<file path="config.mk">
export PLATFORM = asap7
export DESIGN_NAME = xinlv_poll_ctrl
export DESIGN_NICKNAME = d
export VERILOG_FILES = /design/src/rtl/xinlv_pkg.sv /design/src/rtl/xinlv_avg4.sv /design/src/rtl/xinlv_poll_ctrl.sv
export SDC_FILE = /design/constraint.sdc
export NUM_CORES = 1
export LEC_CHECK = 0
export BUFFER_PORTS_ARGS = -buffer_cell BUFx2_ASAP7_75t_R
export CORE_MARGIN = 1
export CORE_UTILIZATION = 36
export CORNER = TC
export DETAILED_ROUTE_END_ITERATION = 10
export GPL_TIMING_DRIVEN = 0
export PLACE_DENSITY_LB_ADDON = 0.15
export RECOVER_POWER = 25
export SETUP_SLACK_MARGIN = 50.0
export SLEW_MARGIN = 10
export SYNTH_ARGS = -nofsm -noshare
export SYNTH_HDL_FRONTEND = slang
export SYNTH_HIERARCHICAL = 1
export SYNTH_MINIMUM_KEEP_SIZE = 0
export SYNTH_SLANG_ARGS = --single-unit
</file>
<file path="constraint.sdc">
# times in ps, capacitances in fF
create_clock -name clk -period 610 [get_ports clk]
set_input_delay 61 -clock clk [delete_from_list [all_inputs] [get_ports clk]]
set_output_delay 61 -clock clk [all_outputs]
set_load 2 [all_outputs]
</file>
<file path="src/rtl/xinlv_pkg.sv">
// Shared definitions for the heart-rate sensor poll controller: FSM states,
// protocol byte defaults, accepted heart-rate range and the frame checksum.
package xinlv_pkg;

    typedef enum logic [2:0] {
        S_IDLE,
        S_TX_HDR,
        S_TX_CMD,
        S_RX_HDR,
        S_RX_HR,
        S_RX_CK,
        S_CHECK
    } state_t;

    localparam logic [7:0] REQ_HDR_DEF = 8'hFF;
    localparam logic [7:0] REQ_CMD_DEF = 8'hA1;
    localparam logic [7:0] HR_MIN_DEF  = 8'd30;
    localparam logic [7:0] HR_MAX_DEF  = 8'd220;

    function automatic logic [7:0] ck_sum(input logic [7:0] a, input logic [7:0] b);
        return a + b;
    endfunction

endpackage

</file>
<file path="src/rtl/xinlv_avg4.sv">
// Four-sample moving average of accepted heart-rate samples. avg_next is the
// average that results once `sample` is pushed; unfilled slots mirror the first sample.
module xinlv_avg4 (
    input  logic       clk,
    input  logic       rst,
    input  logic       push,
    input  logic [7:0] sample,
    output logic [7:0] avg_next
);

    logic [7:0] hist_q [3];
    logic [7:0] hist_d [3];
    logic [7:0] eff    [3];
    logic [2:0] fill_q, fill_d;
    logic [9:0] sum;

    always_comb begin
        hist_d = hist_q;
        fill_d = fill_q;
        for (int unsigned i = 0; i < 3; i++) begin
            eff[i] = (fill_q == '0) ? sample : hist_q[i];
        end
        sum      = 10'(sample) + 10'(eff[0]) + 10'(eff[1]) + 10'(eff[2]);
        avg_next = sum[9:2];
        if (push) begin
            hist_d[0] = sample;
            hist_d[1] = eff[0];
            hist_d[2] = eff[1];
            if (fill_q != 3'd4) begin
                fill_d = fill_q + 3'd1;
            end
        end
    end

    always_ff @(posedge clk) begin
        if (rst) begin
            hist_q <= '{default: '0};
            fill_q <= '0;
        end else begin
            hist_q <= hist_d;
            fill_q <= fill_d;
        end
    end

endmodule

</file>
<file path="src/rtl/xinlv_poll_ctrl.sv">
// Periodic request/response scheduler for the heart-rate sensor UART link.
// Define XINLV_AVG_EN to publish a 4-sample moving average instead of the raw sample.
module xinlv_poll_ctrl
    import xinlv_pkg::*;
#(
    parameter int unsigned POLL_PERIOD_CYC = 50_000_000,
    parameter int unsigned TIMEOUT_CYC     = 5_000_000,
    parameter logic [7:0]  REQ_HDR         = REQ_HDR_DEF,
    parameter logic [7:0]  REQ_CMD         = REQ_CMD_DEF,
    parameter logic [7:0]  HR_MIN          = HR_MIN_DEF,
    parameter logic [7:0]  HR_MAX          = HR_MAX_DEF
) (
    input  logic       clk,
    input  logic       rst,
    input  logic       rx_int,
    input  logic [7:0] rx_data,
    input  logic       tx_ready,
    output logic       tx_valid,
    output logic [7:0] tx_data,
    output logic [7:0] xinlv,
    output logic       xinlv_upd,
    output logic       link_ok,
    output logic [7:0] err_cnt
);

    state_t      state_q, state_d;
    logic [31:0] poll_cnt_q, poll_cnt_d;
    logic [31:0] to_cnt_q, to_cnt_d;
    logic        pending_q, pending_d;
    logic [7:0]  hr_q, hr_d;
    logic [7:0]  ck_q, ck_d;
    logic [7:0]  xinlv_q, xinlv_d;
    logic        upd_q, upd_d;
    logic        link_q, link_d;
    logic [7:0]  err_q, err_d;
    logic        tick, pass, timeout, fail;
    logic [7:0]  hr_pub;

`ifdef XINLV_AVG_EN
    logic [7:0] avg_next;

    xinlv_avg4 u_avg4 (
        .clk      (clk),
        .rst      (rst),
        .push     (state_q == S_CHECK && pass),
        .sample   (hr_q),
        .avg_next (avg_next)
    );

    assign hr_pub = avg_next;
`else
    assign hr_pub = hr_q;
`endif

    always_comb begin
        tick       = (poll_cnt_q == 32'(POLL_PERIOD_CYC - 1));
        poll_cnt_d = tick ? '0 : poll_cnt_q + 32'd1;
        timeout    = (to_cnt_q == 32'(TIMEOUT_CYC - 1));
        pass       = (ck_q == ck_sum(REQ_HDR, hr_q)) && (hr_q >= HR_MIN) && (hr_q <= HR_MAX);

        state_d   = state_q;
        pending_d = pending_q | tick;
        to_cnt_d  = to_cnt_q;
        hr_d      = hr_q;
        ck_d      = ck_q;
        xinlv_d   = xinlv_q;
        upd_d     = 1'b0;
        link_d    = link_q;
        err_d     = err_q;
        fail      = 1'b0;
        tx_valid  = 1'b0;
        tx_data   = '0;

        if (state_q inside {S_RX_HDR, S_RX_HR, S_RX_CK}) begin
            to_cnt_d = to_cnt_q + 32'd1;
        end

        case (state_q)
            S_IDLE: begin
                // a tick landing on the consuming cycle re-arms pending
                if (pending_q) begin
                    pending_d = tick;
                    state_d   = S_TX_HDR;
                end
            end
            S_TX_HDR: begin
                tx_valid = 1'b1;
                tx_data  = REQ_HDR;
                if (tx_ready) state_d = S_TX_CMD;
            end
            S_TX_CMD: begin
                tx_valid = 1'b1;
                tx_data  = REQ_CMD;
                if (tx_ready) begin
                    state_d  = S_RX_HDR;
                    to_cnt_d = '0;
                end
            end
            S_RX_HDR: begin
                if (timeout) begin
                    fail    = 1'b1;
                    state_d = S_IDLE;
                end else if (rx_int && rx_data == REQ_HDR) begin
                    state_d = S_RX_HR;
                end
            end
            S_RX_HR: begin
                if (timeout) begin
                    fail    = 1'b1;
                    state_d = S_IDLE;
                end else if (rx_int) begin
                    hr_d    = rx_data;
                    state_d = S_RX_CK;
                end
            end
            S_RX_CK: begin
                if (timeout) begin
                    fail    = 1'b1;
                    state_d = S_IDLE;
                end else if (rx_int) begin
                    ck_d    = rx_data;
                    state_d = S_CHECK;
                end
            end
            S_CHECK: begin
                state_d = S_IDLE;
                if (pass) begin
                    xinlv_d = hr_pub;
                    upd_d   = 1'b1;
                    link_d  = 1'b1;
                end else begin
                    fail = 1'b1;
                end
            end
            default: state_d = S_IDLE;
        endcase

        if (fail) begin
            link_d = 1'b0;
            if (err_q != '1) err_d = err_q + 8'd1;
        end
    end

    always_ff @(posedge clk) begin
        if (rst) begin
            state_q    <= S_IDLE;
            poll_cnt_q <= '0;
            to_cnt_q   <= '0;
            pending_q  <= 1'b0;
            hr_q       <= '0;
            ck_q       <= '0;
            xinlv_q    <= '0;
            upd_q      <= 1'b0;
            link_q     <= 1'b0;
            err_q      <= '0;
        end else begin
            state_q    <= state_d;
            poll_cnt_q <= poll_cnt_d;
            to_cnt_q   <= to_cnt_d;
            pending_q  <= pending_d;
            hr_q       <= hr_d;
            ck_q       <= ck_d;
            xinlv_q    <= xinlv_d;
            upd_q      <= upd_d;
            link_q     <= link_d;
            err_q      <= err_d;
        end
    end

    assign xinlv     = xinlv_q;
    assign xinlv_upd = upd_q;
    assign link_ok   = link_q;
    assign err_cnt   = err_q;

endmodule

</file>
Yosys cells after proc, flatten, opt, wreduce, memory -nomap -nowiden:

Index checks and enable logic that the tools add are counted.

* output and inout port bits: 27
* input bits: 12
* flip-flop bits (word level): 102
* logic and storage cells: 72

* add/subtract/negate cells: 4
* order comparisons: 2
* eq/ne operators: 17
* multiplexer cells: 21
* bitwise operators: 3
* reduce and logical (&&, ||, !) cells: 15

Operator list (number)
* 2-to-1 mux 32 bit: 3
* adder 32 x 1 -> 32 bit, second input constant: 2
* == test 32 x 23 -> 1 bit, second input constant: 1
* == test 32 x 26 -> 1 bit, second input constant: 1
* 2-to-1 mux 3 bit: 9
* one-hot mux 3 bit (6 select lines): 1
* one-hot mux 8 bit (2 select lines): 1
* == test 3 bit, second input constant: 3
* adder 8 x 1 -> 8 bit, second input constant: 1
* adder 8 bit, first input constant: 1
* == test 8 bit: 1
* == test 8 bit, second input constant: 1
* greater-or-equal comparator 8 x 5 -> 1 bit, second input constant: 1
* less-or-equal comparator 8 bit, second input constant: 1
* != test 8 bit, second input constant: 1
* OR reduction 2 bit: 4
* == test 3 x 2 -> 1 bit, second input constant: 2
* 2-to-1 mux 1 bit: 6
* != test 2 bit, second input constant: 3
* != test 3 bit, second input constant: 2
* AND reduction 3 bit: 2
* AND reduction 6 bit: 1
* AND reduction 2 bit: 2
* == test 3 x 1 -> 1 bit, second input constant: 1
* other kinds (8): 11

Longest topological paths before layout:

Gate-level depths: netlist (run 1).

* depth in word-level cells: 7
* depth in mapped cells: 9

Worst setup path after synthesis (run 1):

OpenSTA, ideal clock, no wires.

* path type: reg2reg
* from: reg poll_cnt_q[0]
* to: reg poll_cnt_q[31]
* buffers on the path: 1
* arrival time: 368.5 ps
* slack: 226.6 ps
* stages on the path, launching flop included: 9
* path through: DFFHQNx1 -> OR5x1 -> OR4x1 -> OR5x1 -> BUFx3 -> OR3x1 -> OR2x2 -> XOR2x2 -> AND2x4

* longest elaborated chain between the ends: 2
* elaborated cells on any way between the ends: 3
* classes of those cells: add/sub (1); eq/ne (1); reduce/logical (1)

Ends and longest elaborated chain
* start: declaration: RTL line xinlv_poll_ctrl.sv:27 `logic [31:0] poll_cnt_q, poll_cnt_d;`
* start signal: assignment: RTL line xinlv_poll_ctrl.sv:158 `poll_cnt_q <= poll_cnt_d;`
* branches (longest 2 deep; another with adder 32 x 1 -> 32 bit)

Parallel ways; which one is timed is not known.
A chain may end at the register's enable or synchronous reset.

Worst setup path in the final report (run 1):

Ends and elaborated chain as after synthesis.

==> impl_metrics.py, run 1 <==
metrics = {
    "synth": {
        "netlist_instances": 550,
        "largest_family_of_logic_cells_by_synthesized_area": "simple AND/OR/NAND/NOR gates",
        "synth_cell_type_count": 29,
        "area_fraction_in_compound_gates_after_synthesis": 0.1214,
        "synth_area_per_cell_um2": 0.1327,
        "synthDominantCellAreaShare": 0.4074,
        "synth.area.top_cells": "DFFHQNx1_ASAP7_75t_R (41%), NAND2x1_ASAP7_75t_R (6.8%), AND3x1_ASAP7_75t_R (5.9%), XOR2x2_ASAP7_75t_R (5.5%), OR3x1_ASAP7_75t_R (4.4%)",
        "synth.largest_area_cell": "DFFHQNx1_ASAP7_75t_R",
        "synth-xor-area-share": 0.07929,
        "synth.net_count": 562,
        "ys_warn_count": 32,
        "ys_seq_elements": 102,
        "syn_area_um2": 73.00,
        "synth_simple_gate_area_frac": 0.3277,
        "synth_sequential_area_ratio": 0.4074,
        "synthAdderAreaFrac": 0,
    },
    "power": {
        "worst_ir_drop_vdd_mv": 1.395,
        "p_leak_nw": 75.66,
        "power-per-cell-area_nw_per_um2": 5833,
        "finalPower_uw": 469.8,
    },
    "clocking": {
        "worst_skew_pair.late_latency_ps": 68,
        "tritoncts_clock_tree": "built",
        "cts-root-buf": "BUFx4_ASAP7_75t_R",
        "max-clock-path-buffers": 2,
        "cts.hold.buffers_added": 0,
        "clock_sinks": 102,
        "clk_transition_reported_paths_ps": 30,
        "ctsResizeCount": 0,
        "cts_buffers": 9,
        "ctsHtreeMaxLevel": 3,
        "post-cts-setup-buffer-count": 0,
    },
    "setup_path": {
        "cpLargestDelayFamily": "simple AND/OR/NAND/NOR gates",
        "cp_num_buf_inv": 1,
        "regToRegEndpoint": "poll_cnt_q[31]",
        "cp.required_ps": 666,
        "worst_path_max_delay_cell": "DFFHQNx1_ASAP7_75t_R",
        "critPathCaptureType": "flip-flop",
        "path_cells": "OR5x1, OR4x1, OR5x1, BUFx3, OR3x1, OR2x2, XOR2x2, AND2x4",
        "timing.critical_path.fanout_max": 7,
        "worst_flop_to_flop_path_startpoint": "poll_cnt_q[0]",
        "critPathLaunchType": "flip-flop",
        "critical_path_class": "reg -> reg",
        "cp_common_cell": "OR5x1_ASAP7_75t_R",
        "reg2regPathDepth": 8,
        "timing.critical_path.from": "poll_cnt_q[0]",
        "rrSetupSlack_ps": 201,
        "worst-endpoint-arrival_ps": 465,
        "critical_path.max_stage_delay_ps": 72,
    },
    "status": {
        "result_of_the_run": "complete, no violations",
    },
    "sta": {
        "timing.fmax_mhz": 2447,
        "worst_hold_slack_ps": 21.93,
        "timing.final.crit_period_ps": 408.7,
        "final-max-slew-violation-count": 0,
        "finalSetupTns_ps": 0,
        "setup_ws_ps": 201.3,
        "timing.final.crit_share": 0.6700,
        "report.final.setup_viol": 0,
        "hold_viol_final": 0,
        "clock-skew-final_ps": 5.839,
        "timing.max_slew.rel_slack": 0.8072,
        "slew_at_the_pin_closest_to_its_max_slew_limit_ps": 61.68,
        "rsz0062_at_grt": "false",
    },
    "global_routing": {
        "grt_pass1_wl_mm": 2.156,
        "overflow": 0,
        "grt_start_max_net_pins": 17,
        "first_global_vias": 4620,
        "globalRouteTotalUtil": 0.06187,
    },
    "routing": {
        "route.vias.total": 4806,
        "postRouteWirelength_mm": 1.308,
        "detail_route.wl_per_cell_um": 1.850,
        "drt-initial-drc-count": 171,
        "detail_route.first_pass.iterations": 3,
        "drt_drc_violations_left": 0,
        "via_per_inst": 6.798,
        "antenna_left": 0,
    },
    "placed_design": {
        "pre_cts_slack_ps": 206.6,
        "dp_hpwl_um": 951.9,
        "buffer_ports.inserted": 37,
        "gp_congestion": 0.5363,
        "postPlaceCellArea_um2": 78.73,
    },
    "floorplan": {
        "initial_core_util": 0.3661,
        "floorplan.die.width_um": 16.24,
        "floorplan.die_area_um2": 263.7,
        "num_io_pins": 39,
        "core-area_um2": 199.4,
        "die_h_um": 16.24,
        "num_rows": 52,
    },
    "final_layout": {
        "num_antenna_cells": 0,
        "layout-area-overhead-vs-synth_pct": 10.33,
        "design.final.nets": 610,
        "post_route_cells_drive_above_1_share": 0.3416,
        "final_area_um2": 80.54,
    },
    "min_path": {
        "timing.hold.worst.start": "rst",
        "hold-path-endpoint": "state_q[1]",
        "min_path_type": "in -> reg",
        "whs_path_depth": 2,
    },
    "job": {
        "maxCapViolations": 0,
    },
}
-- Yosys cell counts, drive strengths merged --
library cell / number
DFFHQN: 102
NAND2: 57
AND3: 49
INV: 45
OR3: 37
BUF: 36
AND2: 31
OA211: 27
XOR2: 25
AND4: 18
OAI21: 17
OR4: 15
NOR2: 14
OR2: 14
XNOR2: 11
OR5: 10
AO21: 9
OA21: 7
AND5: 6
AOI211: 4
AOI21: 4
NOR3: 4
AO211: 3
AO32: 2
NAND3: 2
AO22: 1
-- sequential cells by signal, indices dropped and copies added, names as in the netlist, 3 cells and up --
| register | cells |
|---|---|
| hr_pub | 8 |
| xinlv | 8 |
| ck_q | 8 |
| to_cnt_q | 32 |
| err_cnt | 8 |
| state_q | 3 |
| poll_cnt_q | 32 |
-- report_power, final --
| part | internal [mW] | switching [mW] |
|---|---|---|
| combinational | 0.0674 | 0.0667 |
| clock | 0.0479 | 0.0682 |
| sequential | 0.212 | 0.00787 |
| total | 0.327 | 0.143 |
-- worst max-delay path by stage --
stage | end | slack [ps] | depth (start not counted)
floorplan | poll_cnt_q[31] | 227 | 8
global placement | poll_cnt_q[31] | 208 | 8
detailed placement | poll_cnt_q[31] | 207 | 8
CTS | poll_cnt_q[31] | 203 | 8
global route | poll_cnt_q[31] | 192 | 8
finish | poll_cnt_q[31] | 201 | 8
-- routing by layer --
layer  global-route usage  up-vias  wire length [um]
M1                      -     1986                 -
M2                 0.1470     2634               590
M3                 0.1186      148               612
M4                0.01539       38                63
M5                0.02063        0                42
M6                      0        0                 0
M7                      0        -                 0
-- stage by stage --
step,util,std cells
4_1_cts,0.4039,707
3_3_place_gp,0.3949,691
6_report,0.4039,707
5_1_grt,0.4039,707
3_5_place_dp,0.3949,691
2_1_floorplan,-,550
-- cell usage in the layout, fill, tap and decap left out, drive strengths merged --
cell	instances
AO211	3
OR5	10
OA211	27
OR4	15
NOR3	4
AO22	1
AO21	9
AND2	31
AO32	2
AND5	6
NAND3	2
OR2	14
DFFHQN	102
OA21	7
BUF	86
XNOR2	11
NAND2	57
INV	48
NOR2	14
OR3	37
AND4	18
AOI211	4
AND3	49
AOI21	4
OAI21	17
XOR2	25
-- logic make-up after synthesis --
family	Yosys count
AOI/OAI and AO/OA	74
and+or+nand+nor	257
DFF	102
buffers and inverters	81
xor gates and xnor gates	36
-- layout make-up --
class | count | area [um2]
inverter | 45 | 1.968
multi-input combinational | 367 | 38.58
buffer | 36 | 2.712
fill | 983 | 118.9
clock buffer | 13 | 1.516
sequential | 102 | 29.74
tap | 104 | 3.033
timing repair buffer | 37 | 2.697
clock inverter | 3 | 0.2916
(Power assumes the default switching activity.)
==> inputs of run 2 (changes only) <==
==> constraint.sdc (replaced) <==
# times in ps, capacitances in fF
create_clock -name clk -period 375 [get_ports clk]
set_input_delay 37.5 -clock clk [delete_from_list [all_inputs] [get_ports clk]]
set_output_delay 37.5 -clock clk [all_outputs]
set_load 2 [all_outputs]
==> run 2 against run 1 <==
Register-to-register slack got worse by 180 ps. Clock skew rose by 0.21 ps. Utilization rose by 4.7 points. Combinational power rose by 85%. Setup slack got worse by 180 ps. Routed wire length rose by 6.7%. Sequential cell count did not move. Design area rose by 12%. Critical path depth did not move. Total power rose by 72%. Maximum frequency rose by 15%. Hold slack got worse by 6.0 ps. Largest power group unchanged.
==> impl_metrics.py, run 2 (synthesis results as in run 1) <==
metrics = {
    "routing": {
        "route.vias.total": 5164,
        "drt-initial-drc-count": 109,
        "drt_drc_violations_left": 0,
        "via_per_inst": 6.528,
        "antenna_left": 0,
        "detail_route.first_pass.iterations": 4,
        "detail_route.wl_per_cell_um": 1.764,
        "postRouteWirelength_mm": 1.395,
    },
    "clocking": {
        "clk_transition_reported_paths_ps": 32,
        "ctsHtreeMaxLevel": 3,
        "max-clock-path-buffers": 2,
        "cts_buffers": 9,
        "tritoncts_clock_tree": "built",
        "worst_skew_pair.late_latency_ps": 68,
        "cts-root-buf": "BUFx4_ASAP7_75t_R",
        "clock_sinks": 102,
    },
    "sta": {
        "report.final.setup_viol": 0,
        "finalSetupTns_ps": 0,
        "final-max-slew-violation-count": 0,
        "rsz0062_at_grt": "true",
        "timing.final.crit_period_ps": 354.5,
        "clock-skew-final_ps": 6.048,
        "slew_at_the_pin_closest_to_its_max_slew_limit_ps": 63.42,
        "timing.final.crit_share": 0.9454,
        "timing.max_slew.rel_slack": 0.8018,
        "timing.fmax_mhz": 2821,
        "setup_ws_ps": 20.49,
        "hold_viol_final": 0,
        "worst_hold_slack_ps": 15.90,
    },
    "setup_path": {
        "worst-endpoint-arrival_ps": 409,
        "path_cells": "OR4x1, OR3x1, AO211x2, OR5x1, BUFx6f, OR3x1, XOR2x2, AND2x2",
        "rrSetupSlack_ps": 20,
        "worst_path_max_delay_cell": "DFFHQNx1_ASAP7_75t_R",
        "critPathCaptureType": "flip-flop",
        "critical_path.max_stage_delay_ps": 58,
        "critPathLaunchType": "flip-flop",
        "critical_path_class": "reg -> reg",
        "timing.critical_path.fanout_max": 6,
        "cp_common_cell": "OR3x1_ASAP7_75t_R",
        "cp.required_ps": 429,
    },
    "final_layout": {
        "post_route_cells_drive_above_1_share": 0.4367,
        "layout-area-overhead-vs-synth_pct": 23.09,
        "design.final.nets": 694,
        "num_antenna_cells": 0,
        "finish.cell_count_without_fillers": 791,
        "layout.cells.most_common": "DFFHQNx1_ASAP7_75t_R",
        "top_regs": "poll_cnt_q x32, to_cnt_q x32",
        "final_cell_mix": "DFFHQNx1_ASAP7_75t_R (101), BUFx2_ASAP7_75t_R (73), BUFx3_ASAP7_75t_R (63), NAND2x1_ASAP7_75t_R (56), AND3x1_ASAP7_75t_R (49)",
    },
    "placed_design": {
        "pre_cts_slack_ps": -29.73,
        "placedCellCount": 691,
        "dp_hpwl_um": 925.6,
        "buffer_ports.inserted": 37,
        "gp_congestion": 0.5425,
    },
    "power": {
        "power.combinational.fraction": 0.308,
        "cell_internal_pwr_uw": 563.9,
        "seq_pwr_share": 0.444,
        "p_leak_nw": 96.84,
        "power-per-cell-area_nw_per_um2": 8971,
        "worst_ir_drop_vdd_mv": 3.099,
        "finalPower_uw": 806.1,
        "switching_share": 0.3003,
        "p_sw_uw": 242.1,
        "p_clk_frac": 0.248,
    },
    "global_routing": {
        "globalRouteTotalUtil": 0.06635,
        "first_global_vias": 4957,
        "overflow": 0,
        "grt_pass1_wl_mm": 2.311,
        "grt_start_max_net_pins": 17,
    },
    "floorplan": {
        "num_rows": 52,
        "initial_core_util": 0.3661,
        "num_io_pins": 39,
        "floorplan.die.width_um": 16.24,
        "die_h_um": 16.24,
        "core-area_um2": 199.4,
        "floorplan.die_area_um2": 263.7,
    },
    "job": {
        "maxCapViolations": 0,
    },
    "status": {
        "result_of_the_run": "complete, no violations",
    },
    "min_path": {
        "min_path_type": "in -> reg",
    },
}
-- run 2: cell count changes in the layout (fill, tap and decap cells not counted), moves of 2 or more --
cell	previous run	this run
OR3x2_ASAP7_75t_R	0	2
BUFx10_ASAP7_75t_R	2	0
BUFx6f_ASAP7_75t_R	0	20
BUFx2_ASAP7_75t_R	68	73
BUFx3_ASAP7_75t_R	6	63
BUFx4f_ASAP7_75t_R	1	3
OR3x1_ASAP7_75t_R	37	35
-- run 2: per-layer routing --
| metal | share of wire | wire length [um] | global-route usage | vias up |
|---|---|---|---|---|
| M7 | 0 | 0 | 0 | - |
| M6 | 0 | 0 | 0 | 0 |
| M5 | 0.021 | 29 | 0.01939 | 0 |
| M4 | 0.049 | 68 | 0.01524 | 28 |
| M3 | 0.50 | 704 | 0.1350 | 161 |
| M2 | 0.43 | 593 | 0.1519 | 2822 |
| M1 | - | - | - | 2153 |
-- run 2: layout make-up --
type                       count  area (um2)
multi-input combinational    367       39.06
sequential                   102       29.76
clock inverter                 3      0.2770
clock buffer                  13       1.662
timing repair buffer         121       10.35
inverter                      45       2.012
fill                        1005       109.5
tap                          104       3.033
buffer                        36       3.703
-- run 2: power by group through the flow --
| stage | clock network [mW] | logic, mW | registers, mW |
|---|---|---|---|
| 2_1_floorplan | 0 | 0.183 | 0.371 |
| 4_1_cts | 0.203 | 0.239 | 0.357 |
| 5_1_grt | 0.211 | 0.262 | 0.359 |
| 3_3_place_gp | 0 | 0.221 | 0.372 |
| 3_5_place_dp | 0 | 0.223 | 0.372 |
| 6_report | 0.200 | 0.248 | 0.358 |
-- run 2: per-stage QoR --
step           utilization  area (um2)
2_1_floorplan            -       73.67
3_3_place_gp        0.3982       79.40
3_5_place_dp        0.3982       79.40
4_1_cts             0.4373       87.20
5_1_grt             0.4506       89.86
6_report            0.4506       89.86
-- run 2: what timing repair did --
item | CTS | global route
setup buffers | 49 | 24
hold endpoints to repair | 17 | 0
setup endpoints to repair | 68 | 68
cloned | 1 | 1
gates resized for setup | 26 | 18
hold buffers | 9 | 0
pin swaps | 29 | 38
-- run 2: path summary, 6_finish.rpt --
| check | startpoint | to | depth (start not counted) |
|---|---|---|---|
| worst min-delay path | rx_data[4] | hr_pub[4] | 3 |
| worst max-delay path | to_cnt_q[4] | to_cnt_q[27] | 8 |
| worst min register to register | link_ok | link_ok | 1 |
| worst max register to register | to_cnt_q[4] | to_cnt_q[27] | 8 |
-- run 2: worst max-delay path, delay by kind of cell (launching register included) --
family	cells	cell delay (ps)
and+or+nand+nor	5	191
AOI/OAI and AO/OA	1	26
xor gates and xnor gates	1	35
DFF	1	58
buffers and inverters	1	29
==> inputs of run 3 (changes only) <==
--- a/config.mk
+++ b/config.mk
@@ -6,6 +6,7 @@
 export NUM_CORES = 1
 export LEC_CHECK = 0
 export BUFFER_PORTS_ARGS = -buffer_cell BUFx2_ASAP7_75t_R
+export CORE_ASPECT_RATIO = 0.5
 export CORE_MARGIN = 1
 export CORE_UTILIZATION = 36
 export CORNER = TC
@@ -17,6 +18,4 @@
 export SLEW_MARGIN = 10
 export SYNTH_ARGS = -nofsm -noshare
 export SYNTH_HDL_FRONTEND = slang
-export SYNTH_HIERARCHICAL = 1
-export SYNTH_MINIMUM_KEEP_SIZE = 0
 export SYNTH_SLANG_ARGS = --single-unit
==> run 3 against run 2 <==
Sequential power barely moved. Design area fell by 0.37%. Largest power group unchanged. Setup slack got worse by 0.68 ps. Critical endpoint is now xinlv[5]. Sequential cell count did not move. Synthesized area did not move. Critical path type unchanged.
==> impl_metrics.py, run 3 <==
metrics = {
    "synth": {
        "synth.largest_area_cell": "DFFHQNx1_ASAP7_75t_R",
        "synthDominantCellAreaShare": 0.4074,
        "netlist_instances": 550,
        "async_flop_share": 0,
        "syn_area_um2": 73.00,
        "ys_seq_elements": 102,
        "synth.area.top_cells": "DFFHQNx1_ASAP7_75t_R (41%), NAND2x1_ASAP7_75t_R (6.8%), AND3x1_ASAP7_75t_R (5.9%), XOR2x2_ASAP7_75t_R (5.5%), OR3x1_ASAP7_75t_R (4.4%)",
        "synth_top_cells_by_count": "DFFHQNx1_ASAP7_75t_R (102), NAND2x1_ASAP7_75t_R (57), AND3x1_ASAP7_75t_R (49), INVx1_ASAP7_75t_R (45), OR3x1_ASAP7_75t_R (37)",
        "synth_sequential_area_ratio": 0.4074,
        "ys_warn_count": 1,
        "most_frequently_used_cell_type_in_the_post_synthesis_netlist": "DFFHQNx1_ASAP7_75t_R",
        "synth_area_per_cell_um2": 0.1327,
        "postSynth.topFlopCell": "DFFHQNx1_ASAP7_75t_R",
        "synth_cell_type_count": 29,
        "synth.net_count": 562,
    },
    "global_routing": {
        "globalRouteTotalUtil": 0.06334,
        "first_global_vias": 4782,
        "grt_pass1_wl_mm": 2.205,
        "grt_start_max_net_pins": 19,
        "overflow": 0,
    },
    "sta": {
        "clock-skew-final_ps": 5.789,
        "timing.fmax_mhz": 2815,
        "timing.final.crit_period_ps": 355.2,
        "timing.final.crit_share": 0.9472,
        "rsz0062_at_grt": "true",
        "timing.max_slew.rel_slack": 0.8070,
        "final-max-slew-violation-count": 0,
        "hold_viol_final": 0,
        "report.final.setup_viol": 0,
        "slew_at_the_pin_closest_to_its_max_slew_limit_ps": 61.75,
    },
    "final_layout": {
        "post_route_cells_drive_above_1_share": 0.4315,
        "layout-area-overhead-vs-synth_pct": 22.63,
        "design.final.nets": 693,
        "final.fill_count": 1027,
        "final_area_um2": 89.52,
        "top_regs": "poll_cnt_q x32, to_cnt_q x32",
        "seq_area_um2": 29.76,
        "num_antenna_cells": 0,
        "multi_input_comb_area_um2": 38.90,
        "layout.cells.most_common": "DFFHQNx1_ASAP7_75t_R",
        "final_core_utilization": 0.4585,
        "final_cell_mix": "DFFHQNx1_ASAP7_75t_R (101), BUFx2_ASAP7_75t_R (71), BUFx3_ASAP7_75t_R (60), NAND2x1_ASAP7_75t_R (56), AND3x1_ASAP7_75t_R (49)",
    },
    "setup_path": {
        "critical_path_class": "reg -> reg",
        "cpLargestDelayFamily": "simple AND/OR/NAND/NOR gates",
        "critical_path_endpoint": "xinlv[5]",
        "critPathCaptureType": "flip-flop",
        "cp_num_buf_inv": 3,
        "worst_flop_to_flop_path_startpoint": "hr_pub[2]",
        "critPathLaunchType": "flip-flop",
        "cp.required_ps": 442,
        "worst-endpoint-arrival_ps": 422,
        "timing.critical_path.fanout_max": 10,
        "reg2regPathDepth": 9,
        "critical_path.max_stage_delay_ps": 58,
        "worst_path_max_delay_cell": "DFFHQNx1_ASAP7_75t_R",
        "regToRegEndpoint": "xinlv[5]",
        "timing.critical_path.from": "hr_pub[2]",
        "cp_common_cell": "BUFx6f_ASAP7_75t_R",
        "worstSetupPathDepth": 9,
        "path_cells": "BUFx6f, XOR2x2, XNOR2x2, OR4x1, OR3x1, OR5x1, BUFx6f, BUFx12f, OA211x2",
        "rrSetupSlack_ps": 20,
    },
    "routing": {
        "drt-initial-drc-count": 81,
        "drt_drc_violations_left": 0,
        "postRouteWirelength_mm": 1.356,
        "via_per_inst": 6.740,
        "antenna_left": 0,
        "detail_route.first_pass.iterations": 4,
        "route.vias.total": 5109,
        "detail_route.wl_per_cell_um": 1.789,
    },
    "power": {
        "power.combinational.fraction": 0.303,
        "p_leak_nw": 97.81,
        "finalPower_uw": 838.9,
        "switching_share": 0.2987,
        "worst_ir_drop_vdd_mv": 3.652,
        "p_clk_frac": 0.271,
        "seq_pwr_share": 0.425,
        "cell_internal_pwr_uw": 588.2,
        "power-per-cell-area_nw_per_um2": 9371,
        "p_sw_uw": 250.6,
    },
    "floorplan": {
        "core-area_um2": 195.3,
        "die_h_um": 12.07,
        "initial_core_util": 0.3739,
        "floorplan.die_area_um2": 267.2,
        "num_io_pins": 39,
        "num_rows": 36,
        "floorplan.die.width_um": 22.14,
    },
    "placed_design": {
        "postPlaceCellArea_um2": 78.47,
        "dp_hpwl_um": 911.6,
        "gp_congestion": 0.5504,
        "buffer_ports.inserted": 37,
    },
    "clocking": {
        "clk_transition_reported_paths_ps": 33,
        "cts_buffers": 9,
        "cts-root-buf": "BUFx4_ASAP7_75t_R",
        "tritoncts_clock_tree": "built",
        "ctsHtreeMaxLevel": 3,
        "max-clock-path-buffers": 2,
        "clock_sinks": 102,
        "worst_skew_pair.late_latency_ps": 70,
    },
    "min_path": {
        "min_path_type": "in -> reg",
    },
    "status": {
        "result_of_the_run": "complete, no violations",
    },
    "job": {
        "maxCapViolations": 0,
    },
}
-- run 3: cell counts after synthesis --
Identical to the previous run, type by type.
-- run 3: worst min-delay path: stages --
cell	delay, ps
BUFx2_ASAP7_75t_R	13
BUFx2_ASAP7_75t_R	34
NOR2x2_ASAP7_75t_R	17
-- run 3: metrics by stage --
stage	worst slack (ps)	cells	TNS, ps	hold slack [ps]
6_report	19.81	758	0	12.05
5_1_grt	11.30	758	0	5.697
4_1_cts	15.79	727	0	7.350
3_5_place_dp	-28.79	659	-104.5	59.66
3_3_place_gp	-27.83	659	-106.7	58.70
2_1_floorplan	-8.131	550	-8.131	55.56
-- run 3: power groups by stage --
stage	Sequential, mW	Combinational [mW]	Clock (mW)
2_1_floorplan	0.371	0.183	0
3_3_place_gp	0.372	0.222	0
3_5_place_dp	0.372	0.223	0
4_1_cts	0.357	0.243	0.233
5_1_grt	0.358	0.267	0.241
6_report	0.357	0.254	0.228
-- run 3: how the worst min path moves through the flow --
stage | endpoint | cells past startpoint | startpoint | slack (ps)
2_1_floorplan | to_cnt_q[6] | 1 | to_cnt_q[6] | 56
3_3_place_gp | link_ok | 1 | link_ok | 59
3_5_place_dp | link_ok | 1 | link_ok | 60
4_1_cts | xinlv_upd | 3 | rst | 7
5_1_grt | xinlv_upd | 3 | rst | 6
6_report | xinlv_upd | 3 | rst | 12
-- run 3: cell type report --
| type | count | area share |
|---|---|---|
| clock buffers | 11 | 0.02003 |
| flip-flops and latches | 102 | 0.3324 |
| inverters | 45 | 0.02248 |
| clock inverters | 5 | 0.008306 |
| repair buffers | 120 | 0.1168 |
| multi-input cells | 367 | 0.4345 |
| well taps | 72 | 0.02345 |
| plain buffers | 36 | 0.04202 |
-- run 3: what timing repair did --
action | in CTS | in global routing
gates resized for setup | 36 | 14
pin swaps | 30 | 24
hold buffers | 9 | 0
setup endpoints to repair | 68 | 76
endpoints found under the hold margin | 20 | 0
setup buffers | 40 | 31
gates cloned | 3 | 0
-- run 3: cell families (layout without fill, tap and decap cells) --
kind of cell    count (synthesis)  in the layout  share of synthesized area
buf+inv                        81            217                    0.06411
compound gates                 74             74                     0.1214
xor+xnor                       36             36                    0.07929
simple gates                  257            257                     0.3277
flops                         102            102                     0.4074
-- run 3: routing by layer --
metal | GRT usage | vias to the layer above | wire [um]
M1 | - | 2151 | -
M2 | 0.1478 | 2754 | 610
M3 | 0.1214 | 167 | 640
M4 | 0.02426 | 37 | 71
M5 | 0.01639 | 0 | 33
M6 | 0 | 0 | 0
M7 | 0 | - | 0
